File: src/rtl/pulse_gate_controller.sv
// Counts synchronized pulses over a fixed gate window and hands the result off with valid/ready.
// Define PULSE_GATE_EDGE_EN to count rising edges of the synchronized pulse instead of high cycles.
module pulse_gate_controller #(
    parameter int unsigned GATE_CYCLES = 200000000,
    parameter int unsigned CNT_WIDTH   = 8
) (
    input  logic                 clk_in,
    input  logic                 rst_in,
    input  logic                 start_in,
    input  logic                 cont_in,
    input  logic                 abort_in,
    input  logic                 pulse_in,
    input  logic                 ready_in,
    output logic                 busy_out,
    output logic                 gate_out,
    output logic [CNT_WIDTH-1:0] cnt_out,
    output logic                 ovf_out,
    output logic                 valid_out
);
    typedef enum logic [1:0] {StIdle, StGate, StLatch, StHold} state_e;

    localparam logic [31:0]          LastTick = 32'(GATE_CYCLES - 1);
    localparam logic [CNT_WIDTH-1:0] CntMax   = '1;

    state_e               r_state, w_state_next;
    logic [31:0]          r_timer, w_timer_next;
    logic [CNT_WIDTH-1:0] r_count, w_count_next;
    logic                 r_sat, w_sat_next;
    logic [CNT_WIDTH-1:0] w_cnt_next;
    logic                 w_ovf_next;
    logic                 w_valid_next;
    logic                 r_sync1, r_psync;
    logic                 w_event;

    always_ff @(posedge clk_in) begin
        if (rst_in) begin
            r_sync1 <= 1'b0;
            r_psync <= 1'b0;
        end else begin
            r_sync1 <= pulse_in;
            r_psync <= r_sync1;
        end
    end

`ifdef PULSE_GATE_EDGE_EN
    logic r_psync_prev;

    always_ff @(posedge clk_in) begin
        if (rst_in) begin
            r_psync_prev <= 1'b0;
        end else begin
            r_psync_prev <= r_psync;
        end
    end

    assign w_event = r_psync & ~r_psync_prev;
`else
    assign w_event = r_psync;
`endif

    always_ff @(posedge clk_in) begin
        if (rst_in) begin
            r_state   <= StIdle;
            r_timer   <= '0;
            r_count   <= '0;
            r_sat     <= 1'b0;
            cnt_out   <= '0;
            ovf_out   <= 1'b0;
            valid_out <= 1'b0;
        end else begin
            r_state   <= w_state_next;
            r_timer   <= w_timer_next;
            r_count   <= w_count_next;
            r_sat     <= w_sat_next;
            cnt_out   <= w_cnt_next;
            ovf_out   <= w_ovf_next;
            valid_out <= w_valid_next;
        end
    end

    always_comb begin
        w_state_next = r_state;
        w_timer_next = r_timer;
        w_count_next = r_count;
        w_sat_next   = r_sat;
        w_cnt_next   = cnt_out;
        w_ovf_next   = ovf_out;
        w_valid_next = valid_out;

        case (r_state)
            StIdle: begin
                if (start_in && !abort_in) begin
                    w_state_next = StGate;
                    w_timer_next = '0;
                    w_count_next = '0;
                    w_sat_next   = 1'b0;
                end
            end
            StGate: begin
                if (abort_in) begin
                    w_state_next = StIdle;
                end else begin
                    if (w_event) begin
                        if (r_count == CntMax) begin
                            w_sat_next = 1'b1;
                        end else begin
                            w_count_next = r_count + CNT_WIDTH'(1);
                        end
                    end
                    if (r_timer == LastTick) begin
                        w_state_next = StLatch;
                    end else begin
                        w_timer_next = r_timer + 32'd1;
                    end
                end
            end
            StLatch: begin
                if (abort_in) begin
                    w_state_next = StIdle;
                end else begin
                    w_cnt_next   = r_count;
                    w_ovf_next   = r_sat;
                    w_valid_next = 1'b1;
                    w_state_next = StHold;
                end
            end
            StHold: begin
                // An abort retracts the held result even when the consumer is ready.
                if (abort_in) begin
                    w_state_next = StIdle;
                    w_valid_next = 1'b0;
                end else if (valid_out && ready_in) begin
                    w_valid_next = 1'b0;
                    if (cont_in) begin
                        w_state_next = StGate;
                        w_timer_next = '0;
                        w_count_next = '0;
                        w_sat_next   = 1'b0;
                    end else begin
                        w_state_next = StIdle;
                    end
                end
            end
            default: begin
                w_state_next = StIdle;
            end
        endcase
    end

    assign busy_out = (r_state != StIdle);
    assign gate_out = (r_state == StGate);

endmodule
File: config.mk
export PLATFORM = ihp-sg13g2
export DESIGN_NAME = pulse_gate_controller
export DESIGN_NICKNAME = d
export VERILOG_FILES = /design/src/rtl/pulse_gate_controller.sv
export SDC_FILE = /design/constraint.sdc
export NUM_CORES = 1
export LEC_CHECK = 0
export BUFFER_PORTS_ARGS = -buffer_cell sg13g2_buf_2
export CAP_MARGIN = 40
export CORE_MARGIN = 35
export CORE_UTILIZATION = 41
export DETAILED_ROUTE_END_ITERATION = 6
export GPL_TIMING_DRIVEN = 0
export SLEW_MARGIN = 20
export SYNTH_ARGS = -nofsm -noshare
export SYNTH_HDL_FRONTEND = slang
export SYNTH_SLANG_ARGS = --single-unit
File: constraint.sdc
create_clock -name clk_in -period 1.7 [get_ports clk_in]
set_input_delay 0.085 -clock clk_in [delete_from_list [all_inputs] [get_ports clk_in]]
set_output_delay 0.085 -clock clk_in [all_outputs]
set_load 0.01 [all_outputs]
* Word-level counts from Yosys, hierarchy flattened *
Cells that the tools add are included.

word-level totals
  register bits = 55
  bits of input ports = 7
  output and inout bits = 12
  logic and storage cells = 77

operators by class
  add/sub/neg operators = 2
  equality and inequality tests = 17
  muxes and demuxes = 35
  bitwise logic cells = 1
  reductions and logical operators = 13

operators with widths
  operator                                         count
  two-way mux 32 bit                               6
  case mux 32 bit (3 select lines)                 1
  two-way mux 8 bit                                7
  adder 32 x 1 -> 32 bit, second input constant    1
  == test 32 x 28 -> 1 bit, second input constant  1
  case mux 8 bit (3 select lines)                  1
  != test 2 bit, second input constant             8
  AND reduction 8 bit                              2
  two-way mux 2 bit                                6
  two-way mux 1 bit                                11
  adder 8 x 1 -> 8 bit, second input constant      1
  == test 8 bit, second input constant             1
  case mux 2 bit (4 select lines)                  1
  AND reduction 7 bit                              1
  AND reduction 3 bit                              2
  == test 2 bit, second input constant             2
  != test 2 x 1 -> 1 bit, second input constant    2
  nonzero test 2 bit                               2
  != test 3 x 2 -> 1 bit, second input constant    1
  != test 3 bit, second input constant             1
  case mux 1 bit (3 select lines)                  1
  nonzero test 3 bit                               1
  == test 2 x 1 -> 1 bit, second input constant    1
  logical AND 1 bit                                2
  5 further kinds                                  5

* Logic depth before layout (Yosys ltp) *
Gate-level depths: netlist of run 1.

  depth in word-level cells = 5
  depth in mapped cells = 8
  depth with buffers taken out = 6

* Worst setup path after synthesis of run 1 *
Ideal clock, no wire load.

  kind = reg2reg
  start point = reg r_timer[15]
  end point = reg r_timer[2]
  setup time = 0.118 ns
  arrival = 1.299 ns
  required time = 1.582 ns
  path slack = 0.282 ns
  cell stages (with the launch flop) = 7
  buffers on the path = 1
  period minus slack after synthesis = 1.418 ns
  cell sequence = dfrbpq_1 and4_1 buf_4 nand4_1 nor4_2 nor3_1 mux2_1

on the way
  longest elaborated chain between the ends = 3

ends and longest elaborated chain
  what                           RTL line  source
  from (decl)                    26        logic [31:0] r_timer, w_timer_next;
  from (signal assigned)         72        r_timer <= w_timer_next;
  == test 32 x 28 -> 1 bit       110       if (r_timer == LastTick) begin
  != test 2 bit (no line)        --
  AND reduction 7 bit (no line)  --

No other way between the ends.
A chain may end at the register's enable or synchronous reset.

* Worst setup path in the final report of run 1 *
  start point = reg r_state[1]
  end point = reg r_timer[28]

on the way
  longest elaborated chain between the ends = 3
  elaborated cells between the ends (all ways) = 12
  classes of those cells = eq/ne (8); mux (1); reduce/logical (3)

ends and longest elaborated chain
  what                                                           RTL line  source
  from (decl)                                                    25        state_e r_state, w_state_next;
  from (signal assigned)                                         63        r_state <= StIdle;
  from (signal assigned)                                         71        r_state <= w_state_next;
  == test 2 bit, or another cell as far along                    90        case (r_state)
  != test 2 bit (no line) or nonzero test 3 bit (tied branches)  --
  AND reduction 7 bit (no line)                                  --

Parallel ways exist; a longest one is shown, timed or not.

==> results of run 1 <==
[where the power goes]
group          switching, mW  total [mW]  internal [mW]
clock network          0.269       0.466          0.197
registers            0.00480        1.76           1.75
logic                 0.0823       0.123         0.0405
total                  0.356        2.35           1.99
[layout by cell type, fill, tap and decap left out, drive strengths merged, types with 18 or more instances in the layout]
cell,n
nand2,37
a21oi,39
dfrbpq,55
o21ai,28
or3,18
nand4,18
buf,63
nor2,35
tiehi,55
[cell type report]
cell class / count / area (um2)
Tie cell: 55 / 399
Multi-Input combinational cell: 257 / 2520
Buffer: 14 / 116
Clock inverter: 1 / 5.44
Inverter: 15 / 81.6
Timing Repair Buffer: 41 / 357
Clock buffer: 9 / 131
Sequential cell: 55 / 2690
Fill cell: 754 / 6270
[worst reg2reg max path: stages, from the launching register on]
cell and delay (ns):
dfrbpq_1 0.17, buf_1 0.07, buf_2 0.11, nand2b_1 0.11
buf_1 0.11, buf_2 0.14, a21o_2 0.19, buf_2 0.10
buf_2 0.12, buf_2 0.11, buf_2 0.12, a21oi_1 0.07
[worst max-delay path by stage]
| stage | depth (start not counted) | to | startpoint |
|---|---|---|---|
| after floorplan | 6 | r_timer[2] | r_timer[15] |
| after detailed placement | 10 | r_timer[12] | r_state[0] |
| after CTS | 12 | r_timer[28] | r_state[1] |
| final | 11 | r_timer[28] | r_state[1] |
| after global placement | 6 | r_timer[1] | r_timer[15] |
| after global routing | 9 | r_timer[7] | r_state[0] |
[registers in the layout (all words and copies together) (netlist names)]
register	flops
r_state	2
cnt_out	8
r_timer	32
r_sat	1
r_psync	1
valid_out	1
r_count	8
ovf_out	1
r_sync1	1
[timing repair]
item / CTS / global route
gates cloned: 0 / 0
hold endpoints to repair: 1 / 0
setup buffers: 1 / 7
resized for setup: 7 / 3
endpoints found under the setup margin: 22 / 26
hold buffers: 1 / 0
pin swaps: 1 / 2
[metal layers]
layer / up-vias / GRT usage
Metal1: 1416 / -
Metal2: 1150 / 0.0944
Metal3: 50 / 0.0594
Metal4: 2 / 0.000387
Metal5: - / 0
[per-stage QoR]
step,cells,hold WS [ns],power [mW],setup slack [ns],util
final,447,0.0470,2.35,0.133,0.501
after detailed placement,429,0.245,1.90,-0.251,0.482
after global placement,414,0.244,1.89,0.0545,0.474
after CTS,441,0.0371,2.37,0.0191,0.496
after floorplan,397,0.175,1.86,0.282,-
after global routing,447,0.0239,2.43,0.0128,0.501
[kinds of logic after synthesis]
family	count (synthesis)	synth area share
other	1	0.00134
XOR/XNOR	4	0.0107
buffers and inverters	30	0.0379
flip-flops	55	0.498
AO/OA/AOI/OAI	75	0.131
multiplexers	6	0.0201
AND/OR/NAND/NOR	172	0.301
==> flow_summary_export.csv, run 1 <==
group,metric,value,unit
min_path,holdCritPathClass,"in2reg",
routing,drt_iter0_drc,125,
worst_setup_path,crit_path_frequent_cell,"buf_2",
sta,finClkSkew,0.00334,ns
synthesis,yosys.area.top_type_share,0.498,
synthesis,synth.most_common_cell,"dfrbpq_1",
clocking,htree_levels,3,
routing,ant_nets,0,
die,taps,0,
global_routing,antenna_found_initial,0,
routing,metal2_length,5030,um
placement,dpl.hpwl,7170,um
worst_setup_path,regToRegSetupSlack,0.13,ns
worst_setup_path,cp.arrival,1.68,ns
worst_setup_path,path_buf_inv,8,
job,cap_violations,0,
synthesis,seq_area_frac_synth,0.498,
die,die_x,185,um
clocking,cts.clk_slew.worst_paths,0.05,ns
routing,via_per_inst,5.86,
global_routing,grt_pass1_wl,15200,um
status,outcome,"finished, final reports clean",
layout,finish.instance_area,6300,um2
routing,drc,0,
worst_setup_path,critPathMaxStageDelay,0.19,ns
synthesis,ys_top_cells_by_count,"dfrbpq_1, a21oi_1, nand2_1",
worst_setup_path,crit_type,"reg2reg",
min_path,holdPathStages,3,
global_routing,grt-ovfl-total,0,
clocking,cts_tree,"built",
synthesis,yosysWarnings,1,
clocking,cts-root-buf,"buf_4",
synthesis,mappedNetlistArea,5410,um2
routing,dr.pass1.iters,4,
min_path,holdPathEnd,"r_state[1]",
layout,nNetsFinal,455,
worst_setup_path,path_delay_family,"buffers and inverters",
synthesis,ys.flop_type,"dfrbpq_1",
global_routing,first_global_vias,2561,
routing,routed_wl,9320,um
placement,place_area,6070,um2
synthesis,yosysTopAreaCell,"dfrbpq_1",
clocking,insertion_delay,0.24,ns
routing,via_count,2618,
power,peakVddDrop,0.00564,V
global_routing,track_usage,0.0376,
min_path,min_from,"abort_in",
sta,final-setup-viol-count,0,
synthesis,yosys_register_bits,55,
clocking,clkSinkCount,55,
die,dieArea,34200,um2
synthesis,syn_area_per_cell,15.8,um2
sta,drv_fanout,0,
sta,tightest_slew,0.283,ns
routing,routed-wl-metal3,4040,um
layout,num_antenna_cells,0,
die,start_util,0.430,
synthesis,netlist_top_cells_area,"dfrbpq_1, a21oi_1, nand2_1",
routing,topRoutingLayerUsed,"Metal5",
die,rows,29,
power,p_leak,408,nW
synthesis,syn_inst,343,
die,core_area,12600,um2
placement,io_buffer_count,17,
worst_setup_path,crit_chain,"buf_1 -> buf_2 -> nand2b_1 -> buf_1 -> buf_2 -> a21o_2 -> buf_2 -> buf_2 -> buf_2 -> buf_2 -> a21oi_1",
sta,hold_viol,0,
sta,rsz0062_at_grt,"no",
layout,final_layout_size_suffix_gt1_frac,0.107,
worst_setup_path,end_kind,"flop",
placement,gp_congestion,0.492,
worst_setup_path,startpoint_type,"flop",
worst_setup_path,worst_r2r_startpoint,"r_state[1]",
worst_setup_path,worstPathRequired,1.81,ns
sta,min_period,1.57,ns
routing,wire_per_inst,20.9,um
die,pin_count,19,
worst_setup_path,reg2regPathDepth,11,
sta,timing.setup.tns,0,ns
clocking,cts_buffer_depth,2,
routing,metal4_length,246,um
die,die_h,185,um
sta,period_share,0.921,
layout,area_growth,16.5,%
synthesis,synthDistinctLibCells,30,
power,power_density,373,nW/um2
sta,max_freq,638,MHz
worst_setup_path,cp_max_fo,8,
clocking,cts_buffers,9,
sta,relSlewSlack,0.887,
global_routing,grt_max_degree,9,
worst_setup_path,slowest_stage,"a21o_2",
sta,slew_violations,0,
worst_setup_path,timing.rr.end,"r_timer[28]",
(Power assumes the default switching activity.)
==> run 2, diff against run 1 <==
Settings changed: CELL_PAD_IN_SITES_DETAIL_PLACEMENT from default to 0, CELL_PAD_IN_SITES_GLOBAL_PLACEMENT from default to 1, PLACE_DENSITY_LB_ADDON from default to 0.1.
==> run 2 against run 1 <==
Compared with the run above: maximum frequency down 0.86%; global-route usage rose by 0.25 points; count of clock-buffer cells in the layout unchanged; first-iteration DRC count is 7.2% lower; non-clock buffer count is 2 lower; critical path type unchanged; critical endpoint is now r_timer[6]; largest cell class unchanged.
==> flow_summary_export.csv, run 2 (same netlist as run 1, synthesis figures left out) <==
group,metric,value,unit
status,outcome,"finished, final reports clean",
min_path,holdPathStages,3,
placement,gp_congestion,0.493,
placement,place_area,6070,um2
layout,final_cell_mix,"dfrbpq_1, tiehi, a21oi_1",
layout,nNetsFinal,453,
global_routing,grt_max_degree,9,
layout,top_regs,"r_timer x32, cnt_out x8, r_count x8",
routing,ant_nets,0,
worst_setup_path,regToRegSetupSlack,0.12,ns
clocking,cts_buffer_depth,2,
placement,dpl.hpwl,7420,um
worst_setup_path,timing.rr.end,"r_timer[6]",
sta,slew_violations,0,
layout,largest_reg_flops,32,
routing,drt_iter0_drc,116,
sta,max_freq,633,MHz
sta,hold_viol,0,
sta,rsz0062_at_grt,"no",
sta,period_share,0.930,
routing,wire_per_inst,22.0,um
layout,layout.cells.non_filler,445,
routing,drc,0,
worst_setup_path,crit_end,"r_timer[6]",
sta,finClkSkew,0.00452,ns
die,taps,0,
global_routing,grt-ovfl-total,0,
die,dieArea,34200,um2
worst_setup_path,crit_type,"reg2reg",
worst_setup_path,worst_r2r_startpoint,"r_state[0]",
layout,num_antenna_cells,0,
clocking,cts.clk_slew.worst_paths,0.05,ns
routing,dr.pass1.iters,4,
global_routing,track_usage,0.0401,
routing,via_count,2522,
clocking,insertion_delay,0.23,ns
placement,io_buffer_count,17,
die,pin_count,19,
worst_setup_path,worstPathRequired,1.81,ns
die,die_h,185,um
layout,final_layout_size_suffix_gt1_frac,0.112,
routing,routed_wl,9780,um
global_routing,first_global_vias,2613,
sta,relSlewSlack,0.873,
layout,num-fill-cells,757,
sta,min_period,1.58,ns
worst_setup_path,end_kind,"flop",
die,start_util,0.430,
power,p_leak,409,nW
job,cap_violations,0,
die,core_area,12600,um2
layout,seq_area,2690,um2
placement,dp_slack,-0.259,ns
placement,dp_cells,429,
layout,largest-register,"r_timer",
worst_setup_path,reg2regPathDepth,9,
routing,via_per_inst,5.67,
power,peakVddDrop,0.00394,V
die,rows,29,
power,power_density,374,nW/um2
sta,final-setup-viol-count,0,
clocking,cts-root-buf,"buf_4",
worst_setup_path,cp_max_fo,8,
sta,setup_ws,0.120,ns
clocking,htree_levels,3,
min_path,holdCritPathClass,"in2reg",
clocking,cts_buffers,9,
layout,area_growth,16.6,%
clocking,clkSinkCount,55,
worst_setup_path,cp.arrival,1.69,ns
layout,finish.instance_area,6310,um2
worst_setup_path,startpoint,"r_state[0]",
worst_setup_path,startpoint_type,"flop",
global_routing,antenna_found_initial,0,
clocking,cts_tree,"built",
sta,tightest_slew,0.318,ns
global_routing,grt_pass1_wl,16100,um
sta,drv_fanout,0,
sta,hold_ws,0.0478,ns
die,die_x,185,um
layout,multi_input_area,2520,um2
==> run 2: changes by cell type in the layout (fill, tap and decap cells not counted) <==
cell	change
buf_2	-1
nor3_2	+1
buf_1	-3
buf_4	+2
nor3_1	-1
==> run 2: timing repair <==
item / in CTS / in global routing
endpoints found under the hold margin: 1 / 0
hold buffers: 1 / 0
endpoints found under the setup margin: 25 / 24
setup buffers: 2 / 4
pin swaps: 2 / 2
gates cloned: 0 / 0
gates resized for setup: 7 / 6
==> run 2: power by group <==
part,internal [mW],switching [mW],total [mW]
Combinational,0.0417,0.0833,0.125
Clock,0.197,0.274,0.472
Sequential,1.75,0.00501,1.76
Total,1.99,0.363,2.36
==> run 2: critical path, cell delays in order (launching register included) <==
cell and delay (ns):
dfrbpq_1 0.18, buf_2 0.11, nand4_1 0.17, a221oi_1 0.21, buf_2 0.15, buf_1 0.12
buf_4 0.15, nand2_1 0.11, or3_2 0.19, a21oi_1 0.07
==> run 2: stage by stage <==
step / setup TNS [ns] / utilization / power, mW
floorplan: 0 / - / 1.86
global placement: -0.0340 / 0.474 / 1.90
detailed placement: -4.14 / 0.482 / 1.90
CTS: 0 / 0.496 / 2.38
global route: 0 / 0.502 / 2.44
finish: 0 / 0.502 / 2.36
==> run 2: worst min path at each step <==
stage / startpoint / end
after CTS: abort_in / r_state[1]
final: abort_in / r_state[1]
after global routing: abort_in / r_state[1]
after global placement: pulse_in / r_sync1
after detailed placement: pulse_in / r_sync1
after floorplan: pulse_in / r_sync1
==> run 2: layer usage <==
metal | up-vias | wire length [um] | GRT usage
Metal5 | - | 0 | 0
Metal2 | 1088 | 5390 | 0.101
Metal4 | 0 | 83 | 0
Metal3 | 19 | 4310 | 0.0633
Metal1 | 1415 | - | -
==> run 2: final cells by class <==
| class | count | area share |
|---|---|---|
| flip-flops and latches | 55 | 0.427 |
| multi-input cells | 257 | 0.400 |
| plain buffers | 14 | 0.0184 |
| clock buffers | 9 | 0.0207 |
| repair buffers | 39 | 0.0564 |
| tie cells | 55 | 0.0633 |
| inverters | 15 | 0.0129 |
| clock inverters | 1 | 0.000863 |
==> run 3, diff against run 2 <==
Clock period 1.7 ns to 1.75 ns, I/O delays scaled along.
==> run 3 against run 2 <==
Compared with the run above: count of clock-buffer cells in the layout did not move; clock power decreased by 3%; largest power group unchanged; final cell count is 0.45% lower; worst setup slack improved by 0.010 ns; wire length fell by 0.41%; critical path depth did not move; hold slack improved by 0.0030 ns; core utilization fell by 0.27 points; die area stayed put; sequential share of layout area is 0.23 points higher; global-route usage is essentially flat; sequential cell count did not move.
==> flow_summary_export.csv, run 3 (same netlist as run 1, synthesis figures left out) <==
group,metric,value,unit
global_routing,track_usage,0.0400,
worst_setup_path,cp.arrival,1.75,ns
clocking,cts_buffers,9,
worst_setup_path,path_delay_family,"buffers and inverters",
sta,hold_viol,0,
global_routing,antenna_found_initial,0,
worst_setup_path,crit_type,"reg2reg",
global_routing,grt-ovfl-total,0,
power,power_density,365,nW/um2
routing,metal4_length,116,um
routing,dr.pass1.iters,4,
sta,tightest_slew,0.317,ns
layout,finish.instance_area,6270,um2
routing,wire_per_inst,22.0,um
clocking,insertion_delay,0.24,ns
sta,final-setup-viol-count,0,
worst_setup_path,worstPathRequired,1.88,ns
layout,nNetsFinal,451,
routing,drt_iter0_drc,102,
worst_setup_path,crit_chain,"buf_2 -> nand4_1 -> a221oi_1 -> buf_2 -> buf_1 -> buf_2 -> nand2_1 -> nor3_1 -> mux2_1",
worst_setup_path,slowest_stage,"a221oi_1",
sta,relSlewSlack,0.873,
layout,top_regs,"r_timer x32, cnt_out x8, r_count x8",
placement,dpl.hpwl,7420,um
die,dieArea,34200,um2
routing,metal2_length,5320,um
sta,min_period,1.62,ns
placement,io_buffer_count,17,
worst_setup_path,path_buf_inv,4,
layout,final_cell_mix,"dfrbpq_1, tiehi, a21oi_1",
power,p_leak,411,nW
routing,via_per_inst,5.69,
sta,rsz0062_at_grt,"no",
die,taps,0,
clocking,clkSinkCount,55,
worst_setup_path,crit_path_frequent_cell,"buf_2",
placement,place_area,6070,um2
die,rows,29,
die,die_h,185,um
placement,gp_congestion,0.493,
worst_setup_path,cp_max_fo,8,
routing,via_count,2522,
layout,final_layout_size_suffix_gt1_frac,0.108,
sta,finClkSkew,0.00517,ns
sta,period_share,0.926,
power,peakVddDrop,0.00382,V
layout,num_antenna_cells,0,
status,outcome,"finished, final reports clean",
clocking,cts_buffer_depth,2,
clocking,cts.clk_slew.worst_paths,0.05,ns
routing,ant_nets,0,
clocking,htree_levels,3,
die,start_util,0.430,
worst_setup_path,startpoint_type,"flop",
clocking,cts-root-buf,"buf_4",
sta,max_freq,617,MHz
sta,hold_ws,0.0507,ns
worst_setup_path,critPathMaxStageDelay,0.21,ns
job,cap_violations,0,
die,die_x,185,um
die,pin_count,19,
clocking,cts_tree,"built",
die,core_area,12600,um2
layout,largest-register,"r_timer",
global_routing,first_global_vias,2618,
layout,largest_reg_flops,32,
sta,drv_fanout,0,
routing,drc,0,
layout,area_growth,15.9,%
routing,topRoutingLayerUsed,"Metal5",
sta,slew_violations,0,
min_path,holdCritPathClass,"in2reg",
global_routing,grt_max_degree,9,
routing,routed-wl-metal3,4300,um
global_routing,grt_pass1_wl,16100,um
worst_setup_path,end_kind,"flop",
routing,routed_wl,9740,um
[run 3: power by group]
part / internal [mW] / switching, mW
clock network: 0.192 / 0.267
registers: 1.70 / 0.00478
logic: 0.0388 / 0.0805
total: 1.93 / 0.353
[run 3: worst min-delay path, delay by kind of cell]
kind / cells / cell delay (ns)
buffers and inverters: 1 / 0.06
and+or+nand+nor: 2 / 0.11
[run 3: final timing paths]
kind,slack (ns),to,from,cells after the start
setup / recovery,0.13,r_timer[7],r_state[0],9
hold / removal,0.05,r_state[1],abort_in,3
setup reg to reg,0.13,r_timer[7],r_state[0],9
hold reg to reg,0.26,r_psync,r_sync1,1
[run 3: stage by stage]
step	total power [mW]	utilization	std cells	TNS, ns	setup slack, ns
2_1_floorplan	1.80	-	397	0	0.332
3_3_place_gp	1.84	0.474	414	0	0.0294
3_5_place_dp	1.85	0.482	429	-3.13	-0.209
4_1_cts	2.31	0.496	441	0	0.0175
5_1_grt	2.37	0.499	443	0	0.00585
6_report	2.29	0.499	443	0	0.130
[run 3: layout make-up]
cell class | count | area [um2]
fillers | 758 | 6300
flip-flops and latches | 55 | 2690
multi-input cells | 257 | 2520
tie cells | 55 | 399
repair buffers | 37 | 328
clock buffers | 9 | 131
plain buffers | 14 | 116
inverters | 15 | 81.6
clock inverters | 1 | 5.44
[run 3: what timing repair did]
action / CTS / global route
pin swaps: 2 / 2
gates resized for setup: 6 / 4
endpoints found under the hold margin: 1 / 0
setup buffers: 1 / 3
hold buffers: 1 / 0
setup endpoints to repair: 22 / 24
[run 3: layer usage]
layer / vias up / GRT usage
Metal1: 1410 / -
Metal2: 1081 / 0.101
Metal3: 29 / 0.0634
Metal4: 2 / 0
Metal5: - / 0
